File: src/rtl/stack_pkg.sv
`default_nettype none
// ============================================================================
//  Module      : stack_pkg
//  Description : Shared types, default sizing and helpers for the
//                stack/queue buffer (LIFO/FIFO run-time selectable).
//  Revision    : 1.0 - initial release
// ============================================================================
package stack_pkg;

    // Operating mode of the buffer
    typedef enum logic {
        MODE_LIFO = 1'b0,
        MODE_FIFO = 1'b1
    } mode_e;

    // Default geometry
    localparam int C_DEF_DATA_COUNT         = 8;
    localparam int C_DEF_DATA_WIDTH         = 16;
    localparam int C_DEF_ALMOST_FULL_LEVEL  = 6;
    localparam int C_DEF_ALMOST_EMPTY_LEVEL = 2;

    // Width needed to hold an occupancy value in the range 0..n
    function automatic int count_width(input int n);
        return $clog2(n + 1);
    endfunction

endpackage : stack_pkg
`default_nettype wire

File: src/rtl/stack_mem.sv
`default_nettype none
// ============================================================================
//  Module      : stack_mem
//  Description : One-write / one-read register array with a registered
//                (synchronous) read port. A read and a write to the same
//                address in the same cycle returns the old contents.
//  Revision    : 1.0 - initial release
// ============================================================================
module stack_mem #(
    parameter int DATA_COUNT = 8,
    parameter int DATA_WIDTH = 16,
    parameter int ADDR_WIDTH = 3
) (
    input  logic                  clock,
    input  logic                  reset_n,
    input  logic                  wr_en,
    input  logic [ADDR_WIDTH-1:0] wr_addr,
    input  logic [DATA_WIDTH-1:0] wr_data,
    input  logic                  rd_en,
    input  logic [ADDR_WIDTH-1:0] rd_addr,
    output logic [DATA_WIDTH-1:0] rd_data
);

    logic [DATA_WIDTH-1:0] r_mem [DATA_COUNT];
    logic [DATA_WIDTH-1:0] r_rd_data;

    // Storage write; contents are deliberately left unreset
    always_ff @(posedge clock) begin
        if (wr_en) begin
            r_mem[wr_addr] <= wr_data;
        end
    end

    // Registered read data, held until the next read
    always_ff @(posedge clock or negedge reset_n) begin
        if (!reset_n) begin
            r_rd_data <= '0;
        end else if (rd_en) begin
            r_rd_data <= r_mem[rd_addr];
        end
    end

    assign rd_data = r_rd_data;

endmodule : stack_mem
`default_nettype wire

File: src/rtl/stack_queue_buffer.sv
`default_nettype none
// ============================================================================
//  Module      : stack_queue_buffer
//  Description : Parametrised LIFO/FIFO buffer, mode chosen at run time
//                (changes only take effect while empty and not pushing).
//                Simultaneous push/pop, occupancy count, overflow and
//                underflow pulses. Optional watermark flags are built when
//                the macro STACK_WATERMARK_EN is defined.
//  Revision    : 1.0 - initial release
// ============================================================================
module stack_queue_buffer
    import stack_pkg::*;
#(
    parameter int DATA_COUNT = C_DEF_DATA_COUNT,
    parameter int DATA_WIDTH = C_DEF_DATA_WIDTH
`ifdef STACK_WATERMARK_EN
    ,
    parameter int ALMOST_FULL_LEVEL  = C_DEF_ALMOST_FULL_LEVEL,
    parameter int ALMOST_EMPTY_LEVEL = C_DEF_ALMOST_EMPTY_LEVEL
`endif
) (
    input  logic                                  clock,
    input  logic                                  reset_n,
    input  logic                                  mode,
    input  logic                                  push,
    input  logic                                  pop,
    input  logic [DATA_WIDTH-1:0]                 data_in,
    output logic [DATA_WIDTH-1:0]                 data_out,
    output logic                                  out_valid,
    output logic [count_width(DATA_COUNT)-1:0]    count,
    output logic                                  empty,
    output logic                                  full,
    output logic                                  overflow,
    output logic                                  underflow,
    output logic                                  active_mode
`ifdef STACK_WATERMARK_EN
    ,
    output logic                                  almost_full,
    output logic                                  almost_empty
`endif
);

    localparam int CW = count_width(DATA_COUNT);
    localparam int AW = $clog2(DATA_COUNT);

    localparam logic [CW-1:0] c_count_max = CW'(DATA_COUNT);
    localparam logic [AW-1:0] c_ptr_last  = AW'(DATA_COUNT - 1);

    logic [CW-1:0] r_count;
    logic [AW-1:0] r_wr_ptr;
    logic [AW-1:0] r_rd_ptr;
    mode_e         r_active_mode;
    logic          r_out_valid;
    logic          r_overflow;
    logic          r_underflow;

    logic          w_empty;
    logic          w_full;
    logic          w_pop_ok;
    logic          w_push_ok;
    logic [CW-1:0] w_count_next;
    logic [AW-1:0] w_top_addr;
    logic [AW-1:0] w_wr_addr;
    logic [AW-1:0] w_rd_addr;
    logic [AW-1:0] w_wr_ptr_inc;
    logic [AW-1:0] w_rd_ptr_inc;

    assign w_empty = (r_count == '0);
    assign w_full  = (r_count == c_count_max);

    // A pop on an empty buffer is never honoured; a push into a full one
    // only goes through when a pop frees a slot in the same cycle.
    assign w_pop_ok  = pop && !w_empty;
    assign w_push_ok = push && (!w_full || w_pop_ok);

    // Top-of-stack index; only consumed when count > 0
    assign w_top_addr = AW'(r_count - CW'(1));

    assign w_wr_ptr_inc = (r_wr_ptr == c_ptr_last) ? '0 : r_wr_ptr + AW'(1);
    assign w_rd_ptr_inc = (r_rd_ptr == c_ptr_last) ? '0 : r_rd_ptr + AW'(1);

    // Address selection: LIFO works off the count, FIFO off the pointers.
    // In LIFO push+pop the popped top slot is overwritten in place.
    always_comb begin
        w_wr_addr = r_wr_ptr;
        w_rd_addr = r_rd_ptr;
        if (r_active_mode == MODE_LIFO) begin
            w_rd_addr = w_top_addr;
            w_wr_addr = w_pop_ok ? w_top_addr : AW'(r_count);
        end
    end

    // Next occupancy from the accepted request pair
    always_comb begin
        w_count_next = r_count;
        case ({w_push_ok, w_pop_ok})
            2'b10:   w_count_next = r_count + CW'(1);
            2'b01:   w_count_next = r_count - CW'(1);
            default: w_count_next = r_count;
        endcase
    end

    // Occupancy, pointers, mode and status pulses
    always_ff @(posedge clock or negedge reset_n) begin
        if (!reset_n) begin
            r_count       <= '0;
            r_wr_ptr      <= '0;
            r_rd_ptr      <= '0;
            r_active_mode <= MODE_LIFO;
            r_out_valid   <= 1'b0;
            r_overflow    <= 1'b0;
            r_underflow   <= 1'b0;
        end else begin
            r_count     <= w_count_next;
            r_out_valid <= w_pop_ok;
            r_overflow  <= push && !w_push_ok;
            r_underflow <= pop && w_empty;
            if (w_empty && !push) begin
                r_active_mode <= mode_e'(mode);
            end
            if (r_active_mode == MODE_FIFO) begin
                if (w_push_ok) begin
                    r_wr_ptr <= w_wr_ptr_inc;
                end
                if (w_pop_ok) begin
                    r_rd_ptr <= w_rd_ptr_inc;
                end
            end
        end
    end

    stack_mem #(
        .DATA_COUNT (DATA_COUNT),
        .DATA_WIDTH (DATA_WIDTH),
        .ADDR_WIDTH (AW)
    ) u_mem (
        .clock   (clock),
        .reset_n (reset_n),
        .wr_en   (w_push_ok),
        .wr_addr (w_wr_addr),
        .wr_data (data_in),
        .rd_en   (w_pop_ok),
        .rd_addr (w_rd_addr),
        .rd_data (data_out)
    );

`ifdef STACK_WATERMARK_EN
    localparam logic [CW-1:0] c_af_level = CW'(ALMOST_FULL_LEVEL);
    localparam logic [CW-1:0] c_ae_level = CW'(ALMOST_EMPTY_LEVEL);

    logic r_almost_full;
    logic r_almost_empty;

    // Watermarks track the count being loaded on the same edge
    always_ff @(posedge clock or negedge reset_n) begin
        if (!reset_n) begin
            r_almost_full  <= 1'b0;
            r_almost_empty <= 1'b1;
        end else begin
            r_almost_full  <= (w_count_next >= c_af_level);
            r_almost_empty <= (w_count_next <= c_ae_level);
        end
    end

    assign almost_full  = r_almost_full;
    assign almost_empty = r_almost_empty;
`endif

    assign count       = r_count;
    assign empty       = w_empty;
    assign full        = w_full;
    assign out_valid   = r_out_valid;
    assign overflow    = r_overflow;
    assign underflow   = r_underflow;
    assign active_mode = r_active_mode;

endmodule : stack_queue_buffer
`default_nettype wire

File: config.mk
export PLATFORM = ihp-sg13g2
export DESIGN_NAME = stack_queue_buffer
export DESIGN_NICKNAME = d
export VERILOG_FILES = /design/src/rtl/stack_pkg.sv /design/src/rtl/stack_mem.sv /design/src/rtl/stack_queue_buffer.sv
export SDC_FILE = /design/constraint.sdc
export NUM_CORES = 1
export LEC_CHECK = 0
export BUFFER_PORTS_ARGS = -buffer_cell sg13g2_buf_2
export CORE_ASPECT_RATIO = 1.5
export CORE_UTILIZATION = 60
export DETAILED_ROUTE_END_ITERATION = 12
export PLACE_DENSITY = 0.84
export RECOVER_POWER = 100
export SETUP_SLACK_MARGIN = 0.4
export SKIP_CTS_REPAIR_TIMING = 1
export SYNTH_ARGS = -nofsm -noshare
export SYNTH_HDL_FRONTEND = slang
export SYNTH_SLANG_ARGS = --single-unit
File: constraint.sdc
create_clock -name clock -period 1.9 [get_ports clock]
set_clock_uncertainty 0.1 [all_clocks]
set_input_delay 0.285 -clock clock [delete_from_list [all_inputs] [get_ports clock]]
set_output_delay 0.285 -clock clock [all_outputs]
set_load 0.03 [all_outputs]
File: ihp-sg13g2_excerpts/config.mk
# Excerpt of ihp-sg13g2/config.mk
# A value set with ?= is a default, which the design's own settings replace.
export DONT_USE_CELLS += \
sg13g2_lgcp_1 \
sg13g2_sighold \
sg13g2_slgcp_1 \
sg13g2_dfrbp_2
export IO_PLACER_V ?= Metal2
export IO_PLACER_H ?= Metal3
export CORE_MARGIN ?= 17.5
export PLACE_DENSITY ?= 0.65
export MIN_ROUTING_LAYER    ?= Metal2
export MAX_ROUTING_LAYER    ?= Metal5
File: ihp-sg13g2_excerpts/tech.lef
# Excerpt of ihp-sg13g2/lef/sg13g2_tech.lef
LAYER Metal1
  TYPE ROUTING ;
  DIRECTION HORIZONTAL ;
  PITCH 0.42 ;
  WIDTH 0.16 ;
END Metal1
LAYER Metal2
  TYPE ROUTING ;
  DIRECTION VERTICAL ;
  PITCH 0.48 ;
  WIDTH 0.20 ;
END Metal2
LAYER Metal3
  TYPE ROUTING ;
  DIRECTION HORIZONTAL ;
  PITCH 0.42 ;
  WIDTH 0.20 ;
END Metal3
LAYER Metal4
  TYPE ROUTING ;
  DIRECTION VERTICAL ;
  PITCH 0.48 ;
  WIDTH 0.20 ;
END Metal4
LAYER Metal5
  TYPE ROUTING ;
  DIRECTION HORIZONTAL ;
  PITCH 0.42 ;
  WIDTH 0.20 ;
END Metal5
# Excerpt of ihp-sg13g2/lef/sg13g2_stdcell.lef
SITE CoreSite
  CLASS CORE ;
  SIZE 0.48 BY 3.78 ;
END CoreSite
File: ihp-sg13g2_excerpts/setRC.tcl
# Excerpt of ihp-sg13g2/setRC.tcl
# Resistance in kohm and capacitance in pF, per um of wire. Final timing uses extracted values instead.
set_layer_rc -layer Metal2 -resistance 2.53519E-03 -capacitance 1.69121E-04
set_layer_rc -layer Metal3 -resistance 1.54329E-03 -capacitance 1.82832E-04
set_layer_rc -layer Metal4 -resistance 6.31424E-04 -capacitance 1.66454E-04
set_layer_rc -layer Metal5 -resistance 6.84051E-04 -capacitance 8.57431E-05
set_wire_rc -signal -resistance 2.07259E-03 -capacitance 1.73072E-04
set_wire_rc -clock -resistance 2.48603E-03 -capacitance 1.44812E-04
File: ihp-sg13g2_excerpts/cells.lib
/* Parts of the Liberty data used for synthesis and timing (excerpt, values as in the source).
   Cells: for some kinds of gate, the type with the most total area after synthesis of the first
   run. It also covers part of the worst setup path after layout of the first run. Some of that
   path's arcs have their delay table, with only the index points near the path's slews and loads.
   Where several tables fit an arc's edges, the slowest sets its delay; tables that set no delay on
   this path are left out. Further tables are examples, with their first few index points only.
   Everything else is left out. */
/* ihp-sg13g2/lib/sg13g2_stdcell_typ_1p20V_25C.lib */
library (sg13g2_stdcell_typ_1p20V_25C) {
  delay_model : table_lookup;
  capacitive_load_unit (1,pf);
  leakage_power_unit : "1pW";
  time_unit : "1ns";
  voltage_unit : "1V";
  nom_temperature : 25;
  nom_voltage : 1.2;
  operating_conditions (sg13g2_stdcell_typ_1p20V_25C) {
    process : 1;
    temperature : 25;
    voltage : 1.2;
  }
  power_lut_template (POWER_7x7ds1) {
    variable_1 : input_transition_time;
    variable_2 : total_output_net_capacitance;
  }
  lu_table_template (TIMING_DELAY_7x7ds1) {
    variable_1 : input_net_transition;
    variable_2 : total_output_net_capacitance;
  }
  power_lut_template (passive_POWER_7x1ds1) {
    variable_1 : input_transition_time;
  }
  cell (sg13g2_a22oi_1) {
    area : 10.8486;
    cell_leakage_power : 138.865;
    pin (Y) {
      direction : "output";
      function : "!((A1*A2)+(B1*B2))";
    }
    pin (A1) {
      direction : "input";
      capacitance : 0.00310361;
      rise_capacitance : 0.00308057;
      fall_capacitance : 0.00312665;
    }
    pin (A2) {
      direction : "input";
      capacitance : 0.00309569;
      rise_capacitance : 0.00314706;
      fall_capacitance : 0.00304433;
    }
    pin (B1) {
      direction : "input";
      capacitance : 0.00303787;
      rise_capacitance : 0.00317505;
      fall_capacitance : 0.0029007;
    }
    pin (B2) {
      direction : "input";
      capacitance : 0.00301539;
      rise_capacitance : 0.00307879;
      fall_capacitance : 0.002952;
    }
  }
  cell (sg13g2_buf_4) {
    area : 14.5152;
    pin (X) {
      direction : "output";
      function : "A";
      timing () {
        related_pin : "A";
        timing_sense : positive_unate;
        timing_type : combinational;
        cell_rise (TIMING_DELAY_7x7ds1) {
          index_1 ("0.0186, 0.0966, 0.174");
          index_2 ("0.001, 0.0936");
          values ( \
            "0.0708627, 0.146472", \
            "0.112562, 0.189354", \
            "0.142069, 0.221334" \
          );
        }
      }
    }
    pin (A) {
      direction : "input";
      capacitance : 0.00370215;
      rise_capacitance : 0.0038592;
      fall_capacitance : 0.00354511;
    }
  }
  cell (sg13g2_buf_8) {
    area : 23.5872;
    cell_leakage_power : 692.69;
    pin (X) {
      direction : "output";
      function : "A";
    }
    pin (A) {
      direction : "input";
      capacitance : 0.00856578;
      rise_capacitance : 0.00870885;
      fall_capacitance : 0.00842272;
    }
  }
  cell (sg13g2_dfrbpq_1) {
    area : 48.9888;
    cell_leakage_power : 510.516;
    pin (Q) {
      direction : "output";
      function : "IQ";
      timing () {
        related_pin : "CLK";
        timing_sense : non_unate;
        timing_type : rising_edge;
        cell_rise (TIMING_DELAY_7x7ds1) {
          index_1 ("0.0186, 0.0966");
          index_2 ("0.001, 0.0234, 0.039");
          values ( \
            "0.156312, 0.221556, 0.264872", \
            "0.193883, 0.259702, 0.303134" \
          );
        }
      }
    }
    pin (CLK) {
      direction : "input";
      capacitance : 0.00276968;
      rise_capacitance : 0.00296935;
      fall_capacitance : 0.00253673;
      internal_power () {
        rise_power (passive_POWER_7x1ds1) {
          index_1 ("0.0186, 0.0966, 0.174");
          values ( \
            "0.0110468, 0.0106605, 0.0106869" \
          );
        }
      }
    }
    pin (D) {
      direction : "input";
      capacitance : 0.00141962;
      rise_capacitance : 0.00140953;
      fall_capacitance : 0.00142972;
    }
    pin (RESET_B) {
      direction : "input";
      capacitance : 0.00508666;
      rise_capacitance : 0.00509659;
      fall_capacitance : 0.00507838;
    }
    ff (IQ,IQN) {
      clear : "RESET_B'";
      clocked_on : "CLK";
      next_state : "D";
    }
  }
  cell (sg13g2_mux2_1) {
    area : 18.144;
    cell_leakage_power : 246.339;
    pin (X) {
      direction : "output";
      function : "(!S*A0)+(S*A1)";
      internal_power () {
        related_pin : "S";
        rise_power (POWER_7x7ds1) {
          index_1 ("0.0186, 0.0966");
          index_2 ("0.001, 0.0234, 0.039");
          values ( \
            "0.00907677, 0.00945737, 0.00948487", \
            "0.00898543, 0.00934673, 0.00940513" \
          );
        }
      }
    }
    pin (A0) {
      direction : "input";
      capacitance : 0.00278055;
      rise_capacitance : 0.00282301;
      fall_capacitance : 0.00273808;
    }
    pin (A1) {
      direction : "input";
      capacitance : 0.00288461;
      rise_capacitance : 0.0029269;
      fall_capacitance : 0.00284232;
    }
    pin (S) {
      direction : "input";
      capacitance : 0.00505031;
      rise_capacitance : 0.00509659;
      fall_capacitance : 0.00500403;
    }
  }
  cell (sg13g2_mux4_1) {
    area : 38.1024;
    pin (X) {
      direction : "output";
      function : "(A0*(!S0*!S1))+(A1*(S0*!S1))+(A2*(!S0*S1))+(A3*(S0*S1))";
      timing () {
        related_pin : "S0";
        timing_sense : negative_unate;
        timing_type : combinational;
        when : "(A2 * !A3 * S1)";
        cell_fall (TIMING_DELAY_7x7ds1) {
          index_1 ("0.0186, 0.0966");
          index_2 ("0.001, 0.0234, 0.039");
          values ( \
            "0.194835, 0.275779, 0.316005", \
            "0.234428, 0.315231, 0.355565" \
          );
        }
      }
    }
    pin (A0) {
      direction : "input";
      capacitance : 0.0027824;
      rise_capacitance : 0.00282588;
      fall_capacitance : 0.00273892;
    }
    pin (A1) {
      direction : "input";
      capacitance : 0.00275974;
      rise_capacitance : 0.00280055;
      fall_capacitance : 0.00271894;
    }
    pin (A2) {
      direction : "input";
      capacitance : 0.00278105;
      rise_capacitance : 0.0028228;
      fall_capacitance : 0.0027393;
    }
    pin (A3) {
      direction : "input";
      capacitance : 0.00284281;
      rise_capacitance : 0.00288339;
      fall_capacitance : 0.00280222;
    }
    pin (S0) {
      direction : "input";
      capacitance : 0.00824878;
      rise_capacitance : 0.00983066;
      fall_capacitance : 0.0066669;
    }
    pin (S1) {
      direction : "input";
      capacitance : 0.00501805;
      rise_capacitance : 0.0050733;
      fall_capacitance : 0.0049628;
    }
  }
  cell (sg13g2_o21ai_1) {
    area : 9.072;
    cell_leakage_power : 126.64;
    pin (Y) {
      direction : "output";
      function : "!((A1+A2)*B1)";
      timing () {
        related_pin : "A2";
        timing_sense : negative_unate;
        timing_type : combinational;
        cell_rise (TIMING_DELAY_7x7ds1) {
          index_1 ("0.0186, 0.0966");
          index_2 ("0.001, 0.0234");
          values ( \
            "0.0584838, 0.216364", \
            "0.0878974, 0.251992" \
          );
        }
      }
    }
    pin (A1) {
      direction : "input";
      capacitance : 0.00337155;
      rise_capacitance : 0.00346418;
      fall_capacitance : 0.00327892;
    }
    pin (A2) {
      direction : "input";
      capacitance : 0.0033406;
      rise_capacitance : 0.00352754;
      fall_capacitance : 0.00315366;
    }
    pin (B1) {
      direction : "input";
      capacitance : 0.00320963;
      rise_capacitance : 0.00329962;
      fall_capacitance : 0.00311964;
    }
  }
  cell (sg13g2_xor2_1) {
    area : 14.5152;
    pin (X) {
      direction : "output";
      function : "(A^B)";
      timing () {
        related_pin : "A";
        timing_sense : non_unate;
        timing_type : combinational;
        cell_fall (TIMING_DELAY_7x7ds1) {
          index_1 ("0.0966, 0.174, 0.3294, 0.6408");
          index_2 ("0.001, 0.0234");
          values ( \
            "0.0733045, 0.176361", \
            "0.0923282, 0.208669", \
            "0.118799, 0.262004", \
            "0.154681, 0.345618" \
          );
        }
      }
    }
    pin (A) {
      direction : "input";
      capacitance : 0.00574527;
      rise_capacitance : 0.00581365;
      fall_capacitance : 0.00567688;
    }
    pin (B) {
      direction : "input";
      capacitance : 0.00513561;
      rise_capacitance : 0.00521677;
      fall_capacitance : 0.00505445;
    }
  }
}
; ---- The excerpt's cells in the synthesized netlist of the first run
[synth_cell_usage]
columns = cell_type, n, total_area_um2
row1 = dfrbpq_1, 158, 7740.2
row2 = mux2_1, 132, 2395.0
row3 = mux4_1, 31, 1181.2
row4 = buf_8, 12, 283.0
row5 = o21ai_1, 27, 244.9
row6 = a22oi_1, 19, 206.1
row7 = buf_4, 10, 145.2
row8 = xor2_1, 2, 29.0
row9 = other types (29), 147, 1462.4
row10 = all cells, 538, 13687.1

; ---- Worst setup path after layout of the first run, arc by arc
; Loads are pin plus wire capacitance. Wire resistance can move a delay away from a plain table lookup.
[layout_launch]
kind = reg-to-reg
launch_clock_arrival_ns = 0.3654
[layout_path_arcs]
columns = cell_type, arc, edges, input_wire_delay_ns, in_slew_ns, load_pF, cell_delay_ns
row1 = dfrbpq_1, CLK to Q, rise to rise, 0.0000, 0.0262, 0.0242, 0.2273
row2 = buf_1, A to X, rise to rise, 0.0004, 0.1042, 0.0421, 0.2032
row3 = xor2_1, A to X, rise to fall, 0.0004, 0.1765, 0.0060, 0.1186
row4 = o21ai_1, A2 to Y, fall to rise, 0.0001, 0.0704, 0.0130, 0.1647
row5 = buf_8, A to X, rise to rise, 0.0002, 0.1609, 0.0644, 0.1391
row6 = buf_4, A to X, rise to rise, 0.0004, 0.0488, 0.0498, 0.1267
row7 = mux4_1, S0 to X, rise to fall, 0.0006, 0.0648, 0.0046, 0.2312
row8 = nand2_1, B to Y, fall to rise, 0.0000, 0.0423, 0.0065, 0.0513
row9 = o21ai_1, B1 to Y, rise to fall, 0.0001, 0.0487, 0.0107, 0.0828
row10 = mux2_1, A1 to X, fall to fall, 0.0002, 0.0923, 0.0035, 0.1354
[layout_path_end]
t_arrival_ns = 1.8483
required_ns = 2.0466
setup_slack_ns = 0.1983

==> results of run 1 <==
==> power groups by stage <==
stage	Sequential, W	Clock [W]	Combinational [W]
after floorplan	0.00737	0	0.00403
after global placement	0.00740	0	0.00472
after detailed placement	0.00747	0	0.00486
after CTS	0.00746	0.00361	0.00493
after global routing	0.00759	0.00378	0.00582
final	0.00747	0.00361	0.00554
==> logic make-up (layout without fill, tap and decap cells) <==
kind of cell | count (synthesis) | in the layout | share of synthesized area (%)
AOI/OAI and AO/OA | 59 | 59 | 4.26
xor gates and xnor gates | 11 | 11 | 1.17
buffers and inverters | 80 | 206 | 7.18
DFF | 158 | 158 | 56.6
muxes | 163 | 163 | 26.1
other | 1 | 128 | 0.0530
and+or+nand+nor | 66 | 66 | 4.65
==> layout make-up <==
type,count,share of cell area [%]
multi-input combinational,299,29.7
tie,128,5.55
clock buffer,50,9.04
timing repair buffer,134,8.63
clock inverter,2,0.0651
sequential,158,46.3
inverter,20,0.694
==> cell usage in the layout (no fill, tap or decap), drive strengths merged <==
cell      n
nand4     1
nand3b    5
tiehi   128
or2       2
mux2    132
buf     184
a21o      1
nor4      1
nand3     5
and4      2
xnor2     9
inv      22
nor2     12
and2      6
a21oi    11
nand2b    7
mux4     31
nor3      4
nand2    10
or3       3
a221oi    1
o21ai    27
dfrbpq  158
nor2b     8
xor2      2
a22oi    19
==> registers in the layout, summed over array words and instances (netlist names) <==
signal and count:
u_mem.r_mem 128, u_mem.rd_data 16, count 4, r_rd_ptr 3, r_wr_ptr 3, active_mode 1
out_valid 1, overflow 1, underflow 1
==> metrics by stage <==
step                cells  setup WS (ns)  area (µm²)
floorplan             665          0.418       14600
global placement      704          0.178       14600
detailed placement    704          0.145       14600
CTS                   756          0.112       16100
global route          791          0.101       16700
finish                791          0.198       16700
==> worst reg2reg max path, stage by stage, from the launching register on <==
cell and delay, ns:
dfrbpq_1 0.23, buf_1 0.20, xor2_1 0.12, o21ai_1 0.16
buf_8 0.14, buf_4 0.13, mux4_1 0.23, nand2_1 0.05
o21ai_1 0.08, mux2_1 0.14
==> path summary, 6_finish.rpt <==
kind / cells past startpoint / startpoint / end
max: 9 / count[0] / u_mem.rd_data[12]
min: 2 / mode / active_mode
max reg2reg: 9 / count[0] / u_mem.rd_data[12]
min reg2reg: 1 / r_rd_ptr[2] / r_rd_ptr[2]
max in group asynchronous: 2 / reset_n / u_mem.rd_data[5]
min in group asynchronous: 1 / reset_n / count[2]
==> metal layers <==
metal	share of wire (%)	track usage [%]	up-vias
Metal5	0.19	0	-
Metal4	5.5	0.0887	6
Metal3	37	12.8	222
Metal2	57	25.5	2416
Metal1	-	-	2461
==> run_results.csv, run 1 <==
group,metric,value,unit
sta,tightest_slew,0.288,ns
sta,setup_violations,0,
clock_network,clockBufferDepth,3,
pwr,switching_share,24.7,%
finish,drive_above_1_share,15.7,%
finish,n_fill_cell,817,
clock_network,clock_latency,0.37,ns
pwr,power.leakage,500,nW
die,tap_cells,0,
global_routing,grt_max_degree,17,
pwr,ir_drop,15500,µV
routing,vias_per_cell,6.45,
routing,wl,26.2,mm
routing,metal2_length,15.0,mm
sta,rsz0062_at_grt,"yes",
flow_run,drv_cap,0,
synthesis,synth_top_cell_by_area,"dfrbpq_1",
global_routing,track_usage,9.28,%
synthesis,syn_inst,538,
routing,dr_wl_metal3,9.73,mm
finish,seqCellArea,7750,µm²
synthesis,synth_commonest_cells,"dfrbpq_1, mux2_1, mux4_1, o21ai_1, buf_1",
place,io_buffers,46,
routing,drc_errors,0,
synthesis,synth-main-ff-cell,"dfrbpq_1",
finish,areaGrowthSynthToFinish,22.2,%
synthesis,synth_top_area_share,56.6,%
worst_setup_path,cp.buffers_inverters,3,
worst_setup_path,cp_data_arrival_time,1.85,ns
routing,drtAntennaViolNets,0,
sta,holdWs,0.0231,ns
die,die-area,34800,µm²
place,gp_congestion,0.484,
routing,routed-wl-metal4,1.44,mm
sta,fmax,588,MHz
finish,multi_input_area,4970,µm²
clock_network,path_clk_slew,0.03,ns
global_routing,antenna_found_initial,0,
global_routing,grt_pass1_wl,36.3,mm
sta,slew-limit-headroom,88.5,%
synthesis,yosys-top-cells-area,"dfrbpq_1, mux2_1, mux4_1, buf_8, o21ai_1",
global_routing,grt_pass1_vias,4956,
place,hpwlAfterDp,16.5,mm
synthesis,ys_seq_elements,158,
clock_network,cts_tree,"built",
routing,vias,5105,
clock_network,htreeDepth,5,
die,die_h,220,µm
worst_setup_path,cp_max_fo,7,
global_routing,grt-ovfl-total,0,
pwr,power_density,994,nW/µm²
synthesis,synth_cell_type_count,37,
pwr,sequentialPowerShare,44.9,%
status,status,"finished with violations",
clock_network,numCtsBuffers,49,
sta,finalSetupTns,0,ns
worst_setup_path,end_kind,"flop",
synthesis,syn_area_per_cell,25.4,µm²
pwr,finalPower,0.0166,W
synthesis,post-synth-top-count-cell,"dfrbpq_1",
status,violations,"fanout limit",
sta,drv_fanout,1,
routing,first_pass_iters,5,
worst_setup_path,path_cells,"buf_1 -> xor2_1 -> o21ai_1 -> buf_8 -> buf_4 -> mux4_1 -> nand2_1 -> o21ai_1 -> mux2_1",
pwr,combPwrFrac,33.3,%
clock_network,cts.sinks,158,
sta,slew_violations,0,
worst_setup_path,start_kind,"flop",
worst_setup_path,regToRegSetupSlack,0.20,ns
min_path,min_path_type,"input port to flop",
finish,diodes,0,
clock_network,cts_root_buf,"buf_8",
worst_setup_path,worst_path_most_repeated_cell,"o21ai_1",
worst_setup_path,crit_required,2.05,ns
sta,fin_crit_sh,89.6,%
die,rows,48,
pwr,cellInternalPower,0.0125,W
synthesis,synth_area,13700,µm²
pwr,p_sw,0.00410,W
die,core_area,22300,µm²
worst_setup_path,max_stage_delay,0.23,ns
worst_setup_path,path_delay_family,"buffers and inverters",
die,ioPinCount,47,
worst_setup_path,cp_slowest_cell,"dfrbpq_1",
synthesis,yosysSeqAreaShare,56.6,%
pwr,pwr-share-clk,21.7,%
die,initial_core_util,61.4,%
routing,wl_per_cell,33.2,µm
routing,drt_iter0_markers,383,
finish,postLayoutCoreUtil,75.0,%
die,die_x,158,µm
synthesis,yosysWarningCount,1,
sta,hold_viol,0,
sta,period_minus_slack,1.70,ns
worst_setup_path,worstSetupPathType,"flop to flop",
finish,layout.nets,811,
No activity file was read; power rests on OpenSTA's default activity.
==> run 2: changes to the inputs <==
--- a/config.mk
+++ b/config.mk
@@ -5,11 +5,11 @@
 export SDC_FILE = /design/constraint.sdc
 export NUM_CORES = 1
 export LEC_CHECK = 0
-export BUFFER_PORTS_ARGS = -buffer_cell sg13g2_buf_2
 export CORE_ASPECT_RATIO = 1.5
 export CORE_UTILIZATION = 60
 export DETAILED_ROUTE_END_ITERATION = 12
-export PLACE_DENSITY = 0.84
+export DONT_BUFFER_PORTS = 1
+export PLACE_DENSITY = 0.82
 export RECOVER_POWER = 100
 export SETUP_SLACK_MARGIN = 0.4
 export SKIP_CTS_REPAIR_TIMING = 1
==> run 2 against run 1 <==
Compared with the run above:
- the flow finishes with violations (hold timing, fanout limit)
- sequential share of layout area down 0.26 points
- critical path depth fell by 1
- first-iteration DRC count increased by 6.3%
- routed wire length up 1.3%
- combinational power is 1% higher
- largest cell class unchanged
==> run_results.csv, run 2 (synthesis gave the netlist of run 1 again) <==
group,metric,value,unit
worst_setup_path,path_delay_family,"flip-flops",
sta,drv_fanout,2,
pwr,switching_share,24.6,%
worst_setup_path,cp_slowest_cell,"dfrbpq_1",
finish,regMostFlops,"u_mem.r_mem",
sta,slew_violations,0,
global_routing,grt-ovfl-total,0,
clock_network,cts_root_buf,"buf_8",
worst_setup_path,crit_start,"count[1]",
die,tap_cells,0,
sta,finalSetupTns,0,ns
worst_setup_path,crit_required,2.04,ns
global_routing,grt_pass1_vias,4765,
sta,slew-limit-headroom,61.5,%
min_path,hold_start,"data_in[14]",
finish,seqCellArea,7740,µm²
routing,drc_errors,0,
sta,hold_viol,8,
finish,areaGrowthSynthToFinish,22.8,%
sta,rsz0062_at_grt,"yes",
global_routing,track_usage,9.20,%
pwr,combPwrFrac,33.1,%
place,hpwlAfterDp,15.4,mm
status,violations,"hold timing, fanout limit",
min_path,min_path_type,"input port to flop",
sta,period_minus_slack,1.75,ns
worst_setup_path,worstSetupPathType,"flop to flop",
worst_setup_path,cp_max_fo,8,
pwr,ir_drop,13400,µV
finish,layout_commonest_cell,"dfrbpq_1",
routing,drtAntennaViolNets,0,
flow_run,drv_cap,0,
worst_setup_path,cp.buffers_inverters,3,
sta,fin_crit_sh,91.9,%
finish,n_fill_cell,751,
pwr,sequentialPowerShare,45.3,%
die,initial_core_util,61.4,%
worst_setup_path,end_kind,"flop",
clock_network,cts_tree,"built",
worst_setup_path,cp_data_arrival_time,1.89,ns
pwr,pwr-share-clk,21.6,%
worst_setup_path,max_stage_delay,0.41,ns
worst_setup_path,worstRegToRegCells,8,
finish,drive_above_1_share,15.4,%
sta,holdWs,-0.0613,ns
pwr,p_sw,0.00417,W
global_routing,grt_max_degree,31,
place,gp_congestion,0.471,
die,rows,48,
routing,wl,26.6,mm
finish,largest_register_ffs,128,
clock_network,cts.sinks,158,
worst_setup_path,path_depth,8,
die,die-area,34800,µm²
worst_setup_path,path_cells,"xor2_1 -> o21ai_1 -> buf_2 -> buf_16 -> buf_1 -> mux4_1 -> a22oi_1 -> o21ai_1",
finish,layout.nets,773,
routing,first_pass_iters,4,
die,die_h,220,µm
pwr,cellInternalPower,0.0128,W
clock_network,htreeDepth,5,
worst_setup_path,start_kind,"flop",
clock_network,clock_latency,0.38,ns
worst_setup_path,r2r-start,"count[1]",
routing,drt_iter0_markers,407,
clock_network,path_clk_slew,0.03,ns
sta,setup_violations,0,
clock_network,numCtsBuffers,49,
status,status,"finished with violations",
die,ioPinCount,47,
die,core_area,22300,µm²
routing,vias_per_cell,6.60,
die,die_x,158,µm
min_path,whs_path_depth,1,
worst_setup_path,worst_path_most_repeated_cell,"o21ai_1",
pwr,power_density,1010,nW/µm²
finish,final_cell_mix,"dfrbpq_1, mux2_1, tiehi",
sta,fmax,573,MHz
place,io_buffers,0,
clock_network,clockBufferDepth,3,
routing,vias,4968,
routing,wl_per_cell,35.3,µm
sta,tightest_slew,0.966,ns
pwr,power.leakage,513,nW
global_routing,grt_pass1_wl,35.6,mm
finish,multi_input_area,5000,µm²
global_routing,antenna_found_initial,0,
finish,diodes,0,
[run 2: layout make-up]
type	instances	area share [%]
Clock buffer	50	8.99
Tie cell	128	5.53
Sequential cell	158	46.1
Clock inverter	2	0.0648
Inverter	20	0.691
Multi-Input combinational cell	299	29.7
Timing Repair Buffer	96	8.94
[run 2: metrics by stage]
stage / instance area [µm²] / worst slack (ns) / util [%] / power, W / std cells
2_1_floorplan: 14600 / 0.418 / - / 0.0114 / 665
3_3_place_gp: 14200 / 0.155 / 63.5 / 0.0120 / 650
3_5_place_dp: 14200 / 0.115 / 63.5 / 0.0121 / 650
4_1_cts: 15700 / 0.0933 / 70.4 / 0.0158 / 702
5_1_grt: 16800 / 0.0149 / 75.4 / 0.0175 / 753
6_report: 16800 / 0.153 / 75.4 / 0.0169 / 753
[run 2: layer usage]
| layer | wire, µm | GRT usage, % | up-vias | part of all wire, % |
|---|---|---|---|---|
| Metal1 | - | - | 2381 | - |
| Metal2 | 14300 | 24.0 | 2361 | 54 |
| Metal3 | 10300 | 13.5 | 224 | 39 |
| Metal4 | 1930 | 0.215 | 2 | 7.2 |
| Metal5 | 3 | 0 | - | 0.011 |
[run 2: power groups by stage]
| stage | combinational, W | clock, W | sequential [W] |
|---|---|---|---|
| 2_1_floorplan | 0.00403 | 0 | 0.00737 |
| 3_3_place_gp | 0.00437 | 0 | 0.00761 |
| 6_report | 0.00560 | 0.00366 | 0.00768 |
| 4_1_cts | 0.00454 | 0.00365 | 0.00764 |
| 3_5_place_dp | 0.00447 | 0 | 0.00767 |
| 5_1_grt | 0.00588 | 0.00383 | 0.00780 |
[run 2: path summary, 6_finish.rpt]
kind	slack (ns)	endpoint
worst max-delay path	0.15	u_mem.rd_data[7]
max in group asynchronous	0.43	u_mem.rd_data[4]
worst min-delay path	-0.06	u_mem.r_mem[1][14]
worst max register to register	0.15	u_mem.rd_data[7]
min in group asynchronous	1.21	r_wr_ptr[2]
worst min register to register	0.19	r_rd_ptr[2]
==> run 3: changes to the inputs <==
--- a/config.mk
+++ b/config.mk
@@ -9,7 +9,7 @@
 export CORE_UTILIZATION = 60
 export DETAILED_ROUTE_END_ITERATION = 12
 export DONT_BUFFER_PORTS = 1
-export PLACE_DENSITY = 0.82
+export PLACE_DENSITY = 0.87
 export RECOVER_POWER = 100
 export SETUP_SLACK_MARGIN = 0.4
 export SKIP_CTS_REPAIR_TIMING = 1
==> run 3 against run 2 <==
Compared with the run above:
- the flow still finishes with violations (hold timing, fanout limit)
- routed wire length rose by 1.7%
- sequential power about the same
- cell area down 0.16%
- combinational power down 4.1%
- sequential cell count unchanged
- critical path depth up 2
- die area did not move
- clock power about the same
- non-clock buffer count grew 11
- global-route usage about the same
- sequential share of layout area is 0.053 points higher
- critical endpoint is now u_mem.r_mem[6][7]
- largest cell class unchanged
- largest power group unchanged
==> run_results.csv, run 3 (synthesis gave the netlist of run 1 again) <==
group,metric,value,unit
global_routing,grt_pass1_vias,4838,
sta,setup_violations,0,
worst_setup_path,cp_max_fo,8,
worst_setup_path,max_stage_delay,0.30,ns
place,placed_area,14100,µm²
pwr,power.leakage,518,nW
die,core_area,22300,µm²
finish,areaGrowthSynthToFinish,22.6,%
routing,wl_per_cell,35.4,µm
place,io_buffers,0,
sta,hold_viol,8,
sta,finalSetupTns,0,ns
sta,holdWs,-0.0601,ns
routing,first_pass_iters,5,
flow_run,drv_cap,0,
die,die-area,34800,µm²
routing,drtAntennaViolNets,0,
place,gp_congestion,0.469,
clock_network,cts_tree,"built",
clock_network,cts_root_buf,"buf_8",
clock_network,path_clk_slew,0.03,ns
worst_setup_path,cp.buffers_inverters,4,
clock_network,htreeDepth,5,
finish,postLayoutCoreUtil,75.3,%
finish,layout.nets,784,
routing,drc_errors,0,
routing,wl,27.0,mm
die,tap_cells,0,
finish,diodes,0,
worst_setup_path,end_kind,"flop",
global_routing,grt_max_degree,31,
finish,final_cell_mix,"dfrbpq_1, mux2_1, tiehi",
clock_network,clockBufferDepth,3,
worst_setup_path,cp_data_arrival_time,1.83,ns
sta,period_minus_slack,1.69,ns
worst_setup_path,cp_slowest_cell,"dfrbpq_1",
finish,stdcell_area,16800,µm²
sta,fin_ws,0.206,ns
status,status,"finished with violations",
finish,layout_commonest_cell,"dfrbpq_1",
sta,fin_crit_sh,89.2,%
die,die_h,220,µm
global_routing,grt-ovfl-total,0,
pwr,power_density,994,nW/µm²
global_routing,grt_pass1_wl,35.6,mm
sta,fmax,590,MHz
clock_network,clock_latency,0.38,ns
finish,largest_register_ffs,128,
sta,rsz0062_at_grt,"yes",
die,die_x,158,µm
global_routing,track_usage,9.17,%
finish,regMostFlops,"u_mem.r_mem",
global_routing,antenna_found_initial,0,
status,violations,"hold timing, fanout limit",
routing,vias_per_cell,6.76,
worst_setup_path,crit_required,2.03,ns
sta,tightest_slew,0.973,ns
clock_network,numCtsBuffers,49,
routing,vias,5166,
die,ioPinCount,47,
clock_network,cts.sinks,158,
sta,slew_violations,0,
worst_setup_path,path_delay_family,"simple AND/OR/NAND/NOR gates",
place,pre_cts_slack,0.0837,ns
die,initial_core_util,61.4,%
place,hpwlAfterDp,15.6,mm
routing,drt_iter0_markers,460,
die,rows,48,
worst_setup_path,start_kind,"flop",
pwr,ir_drop,31400,µV
worst_setup_path,worstSetupPathType,"flop to flop",
worst_setup_path,path_cells,"nor2_1 -> nand3b_1 -> buf_1 -> nor2_2 -> nor2b_2 -> buf_1 -> nand3b_1 -> buf_4 -> buf_8 -> mux2_1",
min_path,min_path_type,"input port to flop",
sta,slew-limit-headroom,61.2,%
finish,drive_above_1_share,14.8,%
sta,drv_fanout,2,
-- run 3: cell count changes in the layout (fill, tap and decap cells not counted), sizes merged --
cell         delta
buf            +10
dlygate4sd3     +1
-- run 3: area by class of cell --
type / instances / area [µm²]
tie cells: 128 / 929
multi-input cells: 299 / 4990
flip-flops and latches: 158 / 7740
clock buffers: 50 / 1510
inverters: 20 / 122
clock inverters: 2 / 10.9
repair buffers: 107 / 1480
fillers: 744 / 5510
-- run 3: stage by stage --
stage	hold slack, ns	power (W)	std cells
after detailed placement	0.174	0.0121	651
final	-0.0601	0.0167	764
after global routing	-0.107	0.0173	764
after CTS	-0.109	0.0158	703
after global placement	0.173	0.0119	651
after floorplan	0.160	0.0114	665
-- run 3: report_power, final --
group / internal (W) / switching [W]
combinational: 0.00326 / 0.00212
clock: 0.00250 / 0.00113
sequential: 0.00679 / 0.000877
-- run 3: worst paths after layout --
kind | startpoint | depth (start not counted) | slack, ns | to
max | count[1] | 10 | 0.21 | u_mem.r_mem[6][7]
min | data_in[8] | 1 | -0.06 | u_mem.r_mem[2][8]
max reg2reg | count[1] | 10 | 0.21 | u_mem.r_mem[6][7]
min reg2reg | r_rd_ptr[2] | 1 | 0.18 | r_rd_ptr[2]
max in group asynchronous | reset_n | 2 | 0.44 | u_mem.rd_data[6]
min in group asynchronous | reset_n | 2 | 1.20 | u_mem.rd_data[11]
-- run 3: worst reg2reg max path, stage delays in order, from the launching register on --
cell	delay [ns]
dfrbpq_1	0.30
nor2_1	0.18
nand3b_1	0.19
buf_1	0.12
nor2_2	0.06
nor2b_2	0.05
buf_1	0.09
nand3b_1	0.06
buf_4	0.12
buf_8	0.10
mux2_1	0.19
-- run 3: metal layers --
metal / routed length, µm / track usage (%)
Metal5: 25 / 0
Metal3: 10100 / 12.7
Metal2: 15200 / 24.8
Metal4: 1760 / 0.317
